--- config.mk ---
export PLATFORM = ihp-sg13g2
export DESIGN_NAME = note_arbiter_flat
export DESIGN_NICKNAME = d
export VERILOG_FILES = /design/src/rtl/note_arbiter_if.sv /design/src/rtl/note_arbiter.sv /design/src/flat_wrapper.sv
export SDC_FILE = /design/constraint.sdc
export NUM_CORES = 1
export LEC_CHECK = 0
export ABC_AREA = 1
export BUFFER_PORTS_ARGS = -buffer_cell sg13g2_buf_2
export CAP_MARGIN = 40
export CORE_MARGIN = 20
export CORE_UTILIZATION = 50
export DETAILED_ROUTE_END_ITERATION = 7
export GPL_ROUTABILITY_DRIVEN = 0
export PLACE_DENSITY = 0.77
export SETUP_SLACK_MARGIN = 0.1
export SKIP_LAST_GASP = 1
export SLEW_MARGIN = 20
export SYNTH_ARGS = -nofsm -noshare
export SYNTH_HDL_FRONTEND = slang
export SYNTH_SLANG_ARGS = --single-unit
--- constraint.sdc ---
create_clock -name clk -period 2 [get_ports clk]
set_input_delay 0.4 -clock clk [delete_from_list [all_inputs] [get_ports clk]]
set_output_delay 0.4 -clock clk [all_outputs]
set_load 0.05 [all_outputs]
--- src/rtl/note_arbiter_if.sv ---
// Key-switch input and registered note outputs of the note arbiter.
// The master side drives the switches; the slave side drives the notes.
interface note_arbiter_if;
   logic [7:0] sw;
   logic [7:0] en_note;
   logic [2:0] note_idx;
   logic       note_valid;
   logic       note_start;

   modport master (
      output sw,
      input  en_note,
      input  note_idx,
      input  note_valid,
      input  note_start
   );

   modport slave (
      input  sw,
      output en_note,
      output note_idx,
      output note_valid,
      output note_start
   );
endinterface

--- src/rtl/note_arbiter.sv ---
// Eight-key note arbiter: synchronize, debounce, pick lowest pressed
// key, hold each note a minimum time and separate notes by a gap.
module note_arbiter #(
   parameter int DEBOUNCE_CYCLES = 16,
   parameter int MIN_HOLD        = 32,
   parameter int GAP_CYCLES      = 4
) (
   input  logic       clk,
   input  logic       rst,
   note_arbiter_if.slave bus
);

   typedef enum logic [1:0] {
      IDLE,
      PLAY,
      GAP
   } state_t;

   localparam logic [7:0] DB_LAST =
      8'(DEBOUNCE_CYCLES - 1);
   localparam logic [9:0] HOLD_LAST =
      10'(MIN_HOLD - 1);
   localparam logic [7:0] GAP_LAST =
      8'(GAP_CYCLES - 1);

   state_t     state;
   state_t     state_nxt;
   logic [7:0] s1;
   logic [7:0] s2;
   logic [7:0] deb;
   logic [7:0] cnt [8];
   logic [2:0] cur;
   logic [2:0] cur_nxt;
   logic [9:0] hold;
   logic [9:0] hold_nxt;
   logic [7:0] gap;
   logic [7:0] gap_nxt;
   logic       fresh;
   logic       fresh_nxt;
   logic       win_vld;
   logic [2:0] win_idx;

   always_ff @(posedge clk) begin
      if (rst) begin
         s1  <= '0;
         s2  <= '0;
         deb <= '0;
         for (int i = 0; i < 8; i++)
            cnt[i] <= '0;
      end else begin
         s1 <= bus.sw;
         s2 <= s1;
         for (int i = 0; i < 8; i++) begin
            if (s2[i] != deb[i]) begin
               if (cnt[i] == DB_LAST) begin
                  deb[i] <= s2[i];
                  cnt[i] <= '0;
               end else begin
                  cnt[i] <= cnt[i] + 8'd1;
               end
            end else begin
               cnt[i] <= '0;
            end
         end
      end
   end

   // Scan downward so the lowest pressed index wins.
   always_comb begin
      win_vld = |deb;
      win_idx = '0;
      for (int i = 7; i >= 0; i--)
         if (deb[i])
            win_idx = 3'(i);
   end

   always_ff @(posedge clk) begin
      if (rst) begin
         state <= IDLE;
         cur   <= '0;
         hold  <= '0;
         gap   <= '0;
         fresh <= 1'b0;
      end else begin
         state <= state_nxt;
         cur   <= cur_nxt;
         hold  <= hold_nxt;
         gap   <= gap_nxt;
         fresh <= fresh_nxt;
      end
   end

   // hold counts PLAY cycles already spent; it saturates one short
   // of MIN_HOLD so the exit lands on the last required cycle.
   always_comb begin
      state_nxt = state;
      cur_nxt   = cur;
      hold_nxt  = hold;
      gap_nxt   = gap;
      fresh_nxt = 1'b0;
      unique case (state)
         IDLE: begin
            if (win_vld) begin
               cur_nxt   = win_idx;
               hold_nxt  = '0;
               fresh_nxt = 1'b1;
               state_nxt = PLAY;
            end
         end
         PLAY: begin
            if (hold != HOLD_LAST) begin
               hold_nxt = hold + 10'd1;
            end else if (!win_vld ||
                         win_idx != cur) begin
               gap_nxt   = '0;
               state_nxt = GAP;
            end
         end
         GAP: begin
            if (gap == GAP_LAST) begin
               if (win_vld) begin
                  cur_nxt   = win_idx;
                  hold_nxt  = '0;
                  fresh_nxt = 1'b1;
                  state_nxt = PLAY;
               end else begin
                  state_nxt = IDLE;
               end
            end else begin
               gap_nxt = gap + 8'd1;
            end
         end
         default: state_nxt = IDLE;
      endcase
   end

   always_ff @(posedge clk) begin
      if (rst || state != PLAY) begin
         bus.en_note    <= '0;
         bus.note_idx   <= '0;
         bus.note_valid <= 1'b0;
         bus.note_start <= 1'b0;
      end else begin
         bus.en_note    <= 8'd1 << cur;
         bus.note_idx   <= cur;
         bus.note_valid <= 1'b1;
         bus.note_start <= fresh;
      end
   end

endmodule

--- src/flat_wrapper.sv ---
// flat-port wrapper written by rule: the top's interface ports become plain ports
module note_arbiter_flat 
#(
   parameter int DEBOUNCE_CYCLES = 16,
   parameter int MIN_HOLD        = 32,
   parameter int GAP_CYCLES      = 4
)
  (clk, rst, bus_sw, bus_en_note, bus_note_idx, bus_note_valid, bus_note_start);
  note_arbiter_if bus_i ();
  input  logic clk;
  input  logic rst;
  input wire logic [$bits(bus_i.sw)-1:0] bus_sw;
  output wire logic [$bits(bus_i.en_note)-1:0] bus_en_note;
  output wire logic [$bits(bus_i.note_idx)-1:0] bus_note_idx;
  output wire logic [$bits(bus_i.note_valid)-1:0] bus_note_valid;
  output wire logic [$bits(bus_i.note_start)-1:0] bus_note_start;
  assign bus_i.sw = bus_sw;
  assign bus_en_note = bus_i.en_note;
  assign bus_note_idx = bus_i.note_idx;
  assign bus_note_valid = bus_i.note_valid;
  assign bus_note_start = bus_i.note_start;
  note_arbiter #(.DEBOUNCE_CYCLES(DEBOUNCE_CYCLES), .MIN_HOLD(MIN_HOLD), .GAP_CYCLES(GAP_CYCLES)) u_core (.clk(clk), .rst(rst), .bus(bus_i));
endmodule
==> results of run 1 <==
-- stage by stage --
stage / util (%) / power, uW / area [sq um] / std cells / hold slack, ns
2_1_floorplan: - / 3490 / 10920 / 746 / 0.2456
3_3_place_gp: 57.52 / 3503 / 11050 / 759 / 0.2492
3_5_place_dp: 57.52 / 3504 / 11050 / 759 / 0.2497
4_1_cts: 65.44 / 6819 / 12570 / 811 / 0.1733
5_1_grt: 65.44 / 6971 / 12570 / 811 / 0.1632
6_report: 65.44 / 6791 / 12570 / 811 / 0.1894
-- worst max-delay path, stage by stage, from the launching register on --
cell      delay, ns
dfrbpq_1       0.23
inv_1          0.07
nor2_1         0.11
inv_1          0.10
a21oi_1        0.09
nand2_1        0.06
a21oi_1        0.07
nand3_1        0.12
nand2_1        0.08
buf_1          0.17
nand2_1        0.08
a21oi_1        0.08
-- path summary, 6_finish.rpt --
kind | from | endpoint | slack [ns] | cells after the start
max | u_core.state[0] | u_core.gap[5] | 0.61 | 11
min | bus_sw[6] | u_core.s1[6] | 0.19 | 2
max reg2reg | u_core.state[0] | u_core.gap[5] | 0.61 | 11
min reg2reg | u_core.s1[6] | u_core.s2[6] | 0.26 | 1
-- cells in the mapped netlist (2+ instances only) --
cell,count,area (sq um)
a21oi_1,31,281.2
buf_1,14,101.6
dfrbpq_1,125,6124
inv_1,93,506.2
nand2_1,93,675.0
nand2_2,2,21.77
nand2b_1,8,72.58
nand3_1,18,163.3
nand3b_1,3,38.10
nor2_1,92,667.7
nor2b_1,24,217.7
nor3_1,74,671.3
nor4_1,9,97.98
o21ai_1,21,190.5
xnor2_1,2,29.03
xor2_1,6,87.09
-- area by class of cell --
cell class	instances	share of cell area, %
Sequential cell	125	48.73
Multi-Input combinational cell	386	25.87
Clock buffer	49	11.97
Tie cell	125	7.219
Inverter	94	4.086
Timing Repair Buffer	29	1.992
Clock inverter	3	0.1299
-- power by group --
group	switching, uW	total (uW)	internal [uW]
Sequential	5.81	3410	3410
Combinational	51.3	69.2	17.9
Clock	938	3310	2370
Total	995	6790	5800
-- layer usage --
layer	part of all wire, %	vias up	routed length [microns]
Metal5	0	-	0
Metal1	-	2320	-
Metal4	2.4	0	351
Metal3	38	77	5539
Metal2	60	1769	8873
-- cell families (layout without fill, tap and decap cells) --
kind of cell | Yosys count | after routing
simple gates | 326 | 326
buf+inv | 110 | 175
other cells | 1 | 125
xor+xnor | 8 | 8
compound gates | 52 | 52
flops | 125 | 125
-- state kept, by name, indices dropped and copies added, names as in the netlist --
register	cells
u_core.bus.note_idx	3
u_core.cur	3
u_core.bus.en_note	8
u_core.fresh	1
u_core.deb	8
u_core.gap	8
u_core.s2	8
u_core.state	2
u_core.s1	8
u_core.cnt	64
u_core.hold	10
u_core.bus.note_valid	1
u_core.bus.note_start	1
==> impl_metrics.yaml, run 1 <==
synth:
  ys_warn_count: 1
  synth_comb_area_leader: "simple AND/OR/NAND/NOR gates"
  ys_seq_area_share_pct: 61.11
  ys.flop_type: "dfrbpq_1"
  synthXorXnorAreaFrac_pct: 1.159
  synth_compound_area_share_pct: 4.708
  yosys-mux-area-fraction_pct: 0
  ys_types: 23
  syn_area_sq_um: 10020
  synth-seq-cells: 125
  synth_simple_gate_area_share_pct: 26.58
  avgSynthCellArea_sq_um: 16.11
  syn_inst: 622
setup_path:
  cp.arrival_ns: 1.62
  crit_path_end_kind: "register"
  critPathLaunchType: "register"
  cp_max_fo: 8
  required_ns: 2.23
  critPathKind: "reg2reg"
outcome:
  status: "complete, but fails checks"
  violations: "max-fanout violations"
clock_tree:
  ctsHoldBuffers: 0
  path_clk_slew_ns: 0.03
  cts-resized-gates: 0
  clk_path_buf_depth: 3
  cts_setup_buffers: 0
  cts_made_buffers: 49
  clock_sinks: 125
  htreeDepth: 5
  cts_root_buf: "buf_8"
  cts_tree: "built"
  insertion_delay_ns: 0.36
die:
  start_util_pct: 52.18
  die_area_sq_um: 32970
  tap_cells: 0
  die_height_microns: 181.6
  ioPinCount: 23
  core.rowCount: 36
  core-area_sq_um: 19200
  fp.dieW_microns: 181.6
grt:
  grt_max_degree: 17
  grt_pass1_vias: 4210
  busiest_layer: "Metal2"
  grt_pass1_wl_microns: 24610
  grt_use_metal3_pct: 8.793
  grt_use_metal2_pct: 17.08
  antenna_found_initial: 0
  use_metal4_pct: 0.09461
  grtUsageTotal_pct: 6.244
  overflow: 0
drt:
  ant_nets: 0
  routed_wl_microns: 14760
  drc_errors: 0
  routedWlPerCell_microns: 18.20
  drt-initial-drc-count: 150
  vias: 4166
  via_per_inst: 5.137
  dr.pass1.iters: 4
power:
  ir_drop_uv: 6812
  p_leak_uw: 0.4971
  power.density_nw_per_um2: 540.4
sta:
  period_needed_ns: 1.394
  setup-violations-final: 0
  slew_headroom_pct: 86.58
  drv_fanout: 1
  setup_tns_ns: 0
  maxSlewViolCount: 0
  max_freq_mhz: 717.4
  worstMarginPinSlew_ns: 0.3364
  finalHoldViolations: 0
  period_share_pct: 69.69
  worst_slack_ns: 0.6061
  rsz0062_at_grt: "false"
  skew_ns: 0.007515
cells_and_area:
  final_cell_mix: "dfrbpq_1 (125), tiehi (125), inv_1 (96), nand2_1 (93), nor2_1 (92)"
  areaGrowthSynthToFinish_pct: 25.40
  seqCellArea_sq_um: 6124
  diodes: 0
  nets: 820
  drive_gt1_share_pct: 9.248
  multi_input_area_sq_um: 3251
  nFillCells: 893
run:
  cap_violations: 0
placed_design:
  place_ws_ns: 0.5502
  portBuffers: 22
  hpwl_microns: 10400
worst_hold_path:
  hp-class: "in2reg"
Power figures use the tool's default switching activity.
==> inputs of run 2 (changes only) <==
- clock period: 2 -> 1.3 ns (I/O delays scaled with it)
==> run 2 against run 1 <==
The run still ends with max-fanout violations unresolved. Total power up 54%. Combinational power up 68%. Worst setup slack worse by 0.58 ns. Maximum frequency up 9.5%. First-iteration DRC count up 42%. Sequential power up 54%. Register-to-register slack worse by 0.58 ns. Global-route usage about the same. Largest cell class unchanged. Highest routed layer is now Metal5.
==> impl_metrics.yaml, run 2 (synthesized netlist as in run 1, its figures left out) <==
clock_tree:
  clock_sinks: 125
  path_clk_slew_ns: 0.02
  insertion_delay_ns: 0.37
  htreeDepth: 5
  cts_made_buffers: 49
  clk_path_buf_depth: 3
  cts_tree: "built"
  ctsHoldBuffers: 0
  cts_root_buf: "buf_8"
placed_design:
  place_area_sq_um: 11100
  place_ws_ns: 0.02281
  hpwl_microns: 10240
  portBuffers: 22
grt:
  antenna_found_initial: 0
  grtUsageTotal_pct: 6.197
  grt_pass1_wl_microns: 24660
  grt_pass1_vias: 4342
  grt_max_degree: 17
  overflow: 0
cells_and_area:
  drive_gt1_share_pct: 21.78
  top_register: "u_core.cnt"
  diodes: 0
  reg_top3: "u_core.cnt (64), u_core.hold (10)"
  design_area_sq_um: 13300
  mostFrequentLayoutCell: "tiehi"
  areaGrowthSynthToFinish_pct: 32.72
  nets: 854
  largest_reg_flops: 64
  fin_util_pct: 69.26
  final_cell_mix: "tiehi (125), dfrbpq_1 (116), inv_1 (81), nor2_1 (76), nor3_1 (68)"
drt:
  ant_nets: 0
  routed_wl_microns: 15980
  drt-initial-drc-count: 213
  drc_errors: 0
  vias: 4374
  routedWlPerCell_microns: 18.91
  dr.pass1.iters: 4
  via_per_inst: 5.176
setup_path:
  setup.worst_path.end: "u_core.state[0]"
  crit-reg2reg-capture: "u_core.state[0]"
  cp_max_fo: 3
  crit_path_end_kind: "register"
  critPathKind: "reg2reg"
  timing.rr.start: "u_core.deb[4]"
  required_ns: 1.54
  critPathLaunchType: "register"
  worst_r2r_path_depth: 11
  crit_start: "u_core.deb[4]"
  rrSetupSlack_ns: 0.03
  cp.arrival_ns: 1.51
power:
  ir_drop_uv: 7003
  power.density_nw_per_um2: 786.7
  p_total_uw: 10460
  p_leak_uw: 0.4595
sta:
  maxSlewViolCount: 0
  setup-violations-final: 0
  finalHoldViolations: 0
  worstMarginPinSlew_ns: 0.3625
  drv_fanout: 1
  slew_headroom_pct: 85.54
  period_share_pct: 97.93
  max_freq_mhz: 785.5
  worst_slack_ns: 0.02688
  skew_ns: 0.009975
  period_needed_ns: 1.273
  rsz0062_at_grt: "true"
die:
  fp.dieW_microns: 181.6
  die_area_sq_um: 32970
  ioPinCount: 23
  die_height_microns: 181.6
  core-area_sq_um: 19200
  start_util_pct: 52.18
  core.rowCount: 36
  tap_cells: 0
run:
  cap_violations: 0
outcome:
  status: "complete, but fails checks"
  violations: "max-fanout violations"
worst_hold_path:
  hp-class: "in2reg"
[run 2: cell count changes in the layout (fill, tap and decap cells not counted), moves of 11 or more]
cell / delta
nand2_1: -38
buf_1: +26
inv_2: +11
nor2_1: -16
nor2_2: +16
inv_1: -15
nand2_2: +38
[run 2: how the worst min path moves through the flow]
stage,from,end,slack (ns),cells after the start
floorplan,u_core.cnt[0][16],u_core.cnt[0][16],0.25,1
global placement,u_core.s1[6],u_core.s2[6],0.25,1
detailed placement,u_core.s1[6],u_core.s2[6],0.25,1
CTS,rst,u_core.hold[8],0.02,2
global route,rst,u_core.hold[8],0.003,2
finish,rst,u_core.hold[8],0.04,2
[run 2: critical path, cell delays in order (launching register included)]
cell	delay, ns
dfrbpq_2	0.20
inv_4	0.03
nand2_2	0.06
o21ai_1	0.18
nand3_1	0.15
a21oi_2	0.08
nand3_1	0.13
buf_1	0.10
buf_1	0.07
nand2_2	0.03
nand2_2	0.05
a21oi_2	0.07
[run 2: metal layers]
layer	track usage [%]	up-vias	routed length, microns	share of wire, %
Metal4	0	4	447	2.8
Metal2	17.08	1880	9854	62
Metal5	0	-	10	0.063
Metal1	-	2394	-	-
Metal3	8.699	96	5669	35
[run 2: power breakdown]
group	switching (uW)	internal (uW)	total, uW
Clock	1450	3650	5090
Sequential	9.10	5250	5260
Combinational	83.7	32.6	116
[run 2: repair_timing]
action / in CTS / in global routing
setup buffers: 2 / 27
pin swaps: 3 / 13
resized for setup: 14 / 95
setup endpoints to repair: 15 / 75
[run 2: final cells by class]
class                           count  area (sq um)
Clock buffer                       49          1504
Sequential cell                   125          6140
Inverter                           94         562.5
Clock inverter                      3         16.33
Timing Repair Buffer               63         575.2
Tie cell                          125         907.2
Fill cell                         865          5904
Multi-Input combinational cell    386          3594
[run 2: per-stage QoR]
step,setup TNS (ns),std cells,hold slack [ns]
2_1_floorplan,0,746,0.2456
3_3_place_gp,0,764,0.2494
3_5_place_dp,0,764,0.2502
4_1_cts,0,818,0.01708
5_1_grt,-0.3623,845,0.003007
6_report,0,845,0.03813
==> inputs of run 3 (changes only) <==
- clock period: 1.3 -> 1.4 ns (I/O delays scaled with it)
==> run 3 against run 2 <==
The run still ends with max-fanout violations unresolved. Non-clock buffer count is 19 lower. Maximum frequency is 0.60% lower. Design area is 3.2% lower.
==> impl_metrics.yaml, run 3 (synthesized netlist as in run 1, its figures left out) <==
drt:
  vias: 4358
  drc_errors: 0
  dr.pass1.iters: 4
  drt-initial-drc-count: 235
  routed_wl_microns: 15610
  routedWlPerCell_microns: 18.90
  ant_nets: 0
  via_per_inst: 5.276
sta:
  setup-violations-final: 0
  period_share_pct: 91.49
  max_freq_mhz: 780.8
  period_needed_ns: 1.281
  hold_slack_ns: 0.07304
  maxSlewViolCount: 0
  setup_tns_ns: 0
  slew_headroom_pct: 86.47
  finalHoldViolations: 0
  rsz0062_at_grt: "true"
  worstMarginPinSlew_ns: 0.3393
  drv_fanout: 1
  skew_ns: 0.005481
cells_and_area:
  reg_top3: "u_core.cnt (64), u_core.hold (10)"
  largest_reg_flops: 64
  drive_gt1_share_pct: 15.13
  areaGrowthSynthToFinish_pct: 28.43
  final_cell_mix: "tiehi (125), dfrbpq_1 (121), inv_1 (88), nor2_1 (82), nand2_1 (75)"
  mostFrequentLayoutCell: "tiehi"
  top_register: "u_core.cnt"
  nets: 835
  diodes: 0
setup_path:
  max_stage_delay_ns: 0.19
  worst_path_max_delay_cell: "dfrbpq_2"
  crit_path_end_kind: "register"
  crit_chain: "nand3_1 -> nor3_2 -> nand3_1 -> buf_2 -> o21ai_1 -> nand2_2 -> buf_2 -> nand2_2 -> nand2_2 -> nor2_1"
  cp_max_fo: 4
  required_ns: 1.64
  critPathKind: "reg2reg"
  critPathLaunchType: "register"
  cp.arrival_ns: 1.52
  cpMostUsedCell: "nand2_2"
clock_tree:
  clk_path_buf_depth: 3
  insertion_delay_ns: 0.36
  htreeDepth: 5
  clock_sinks: 125
  cts_root_buf: "buf_8"
  cts_made_buffers: 49
  path_clk_slew_ns: 0.02
  cts_tree: "built"
outcome:
  status: "complete, but fails checks"
  violations: "max-fanout violations"
die:
  core.rowCount: 36
  fp.dieW_microns: 181.6
  ioPinCount: 23
  die_height_microns: 181.6
  core-area_sq_um: 19200
  tap_cells: 0
  die_area_sq_um: 32970
  start_util_pct: 52.18
grt:
  grt_max_degree: 17
  grt_pass1_wl_microns: 25500
  grt_pass1_vias: 4361
  grtUsageTotal_pct: 6.474
  overflow: 0
  antenna_found_initial: 0
power:
  switching_share_pct: 14.55
  clkPwrFrac_pct: 48.6
  p_int_uw: 8283
  p_leak_uw: 0.4787
  seqPwrFrac_pct: 50.3
  power.density_nw_per_um2: 753.3
  p_switching_uw: 1411
  p_comb_share_pct: 1.1
  ir_drop_uv: 17420
placed_design:
  portBuffers: 22
  hpwl_microns: 10540
run:
  cap_violations: 0
worst_hold_path:
  hp-class: "in2reg"
run 3: worst paths after layout:
| path | start | to | slack (ns) | cells after the start |
|---|---|---|---|---|
| min reg2reg | u_core.s1[2] | u_core.s2[2] | 0.26 | 1 |
| max | u_core.hold[0] | u_core.gap[2] | 0.12 | 10 |
| min | bus_sw[4] | u_core.s1[4] | 0.07 | 2 |
| max reg2reg | u_core.hold[0] | u_core.gap[2] | 0.12 | 10 |
run 3: per-layer routing:
metal | routed length (microns) | part of all wire (%) | vias to the layer above | GRT usage [%]
Metal4 | 418 | 2.7 | 0 | 0
Metal1 | - | - | 2359 | -
Metal2 | 9584 | 61 | 1920 | 17.88
Metal3 | 5607 | 36 | 79 | 9.063
Metal5 | 0 | 0 | - | 0
run 3: layout make-up:
cell class,instances,area (sq um)
fillers,902,6334
flip-flops and latches,125,6131
multi-input cells,386,3387
clock buffers,49,1504
tie cells,125,907.2
inverters,94,528.0
repair buffers,44,395.5
clock inverters,3,16.33
run 3: metrics by stage:
stage / cells / area [sq um] / power [uW] / util (%) / setup slack (ns)
global route: 826 / 12870 / 9930 / 67.02 / 0.04842
detailed placement: 764 / 11080 / 5008 / 57.71 / 0.01630
CTS: 816 / 12610 / 9724 / 65.67 / 0.08494
finish: 826 / 12870 / 9694 / 67.02 / 0.1192
floorplan: 746 / 10920 / 4985 / - / 0.3017
global placement: 764 / 11080 / 5005 / 57.71 / 0.1113
run 3: power groups by stage:
stage	combinational, uW	clock (uW)	sequential (uW)
6_report	103	4710	4880
5_1_grt	119	4930	4880
3_3_place_gp	91.3	0	4910
4_1_cts	94.3	4750	4880
2_1_floorplan	73.2	0	4910
3_5_place_dp	93.7	0	4910
run 3: critical path, delay by kind of cell (launching register included):
family / cells / cell delay, ns
and+or+nand+nor: 7 / 0.62
AOI/OAI and AO/OA: 1 / 0.11
DFF: 1 / 0.19
buffers and inverters: 2 / 0.23
run 3: what timing repair did:
action | 4_1_cts | 5_1_grt
setup endpoints to repair | 6 | 56
gates resized for setup | 3 | 48
setup buffers | 0 | 10
hold buffers | 0 | 0
pin swaps | 0 | 10
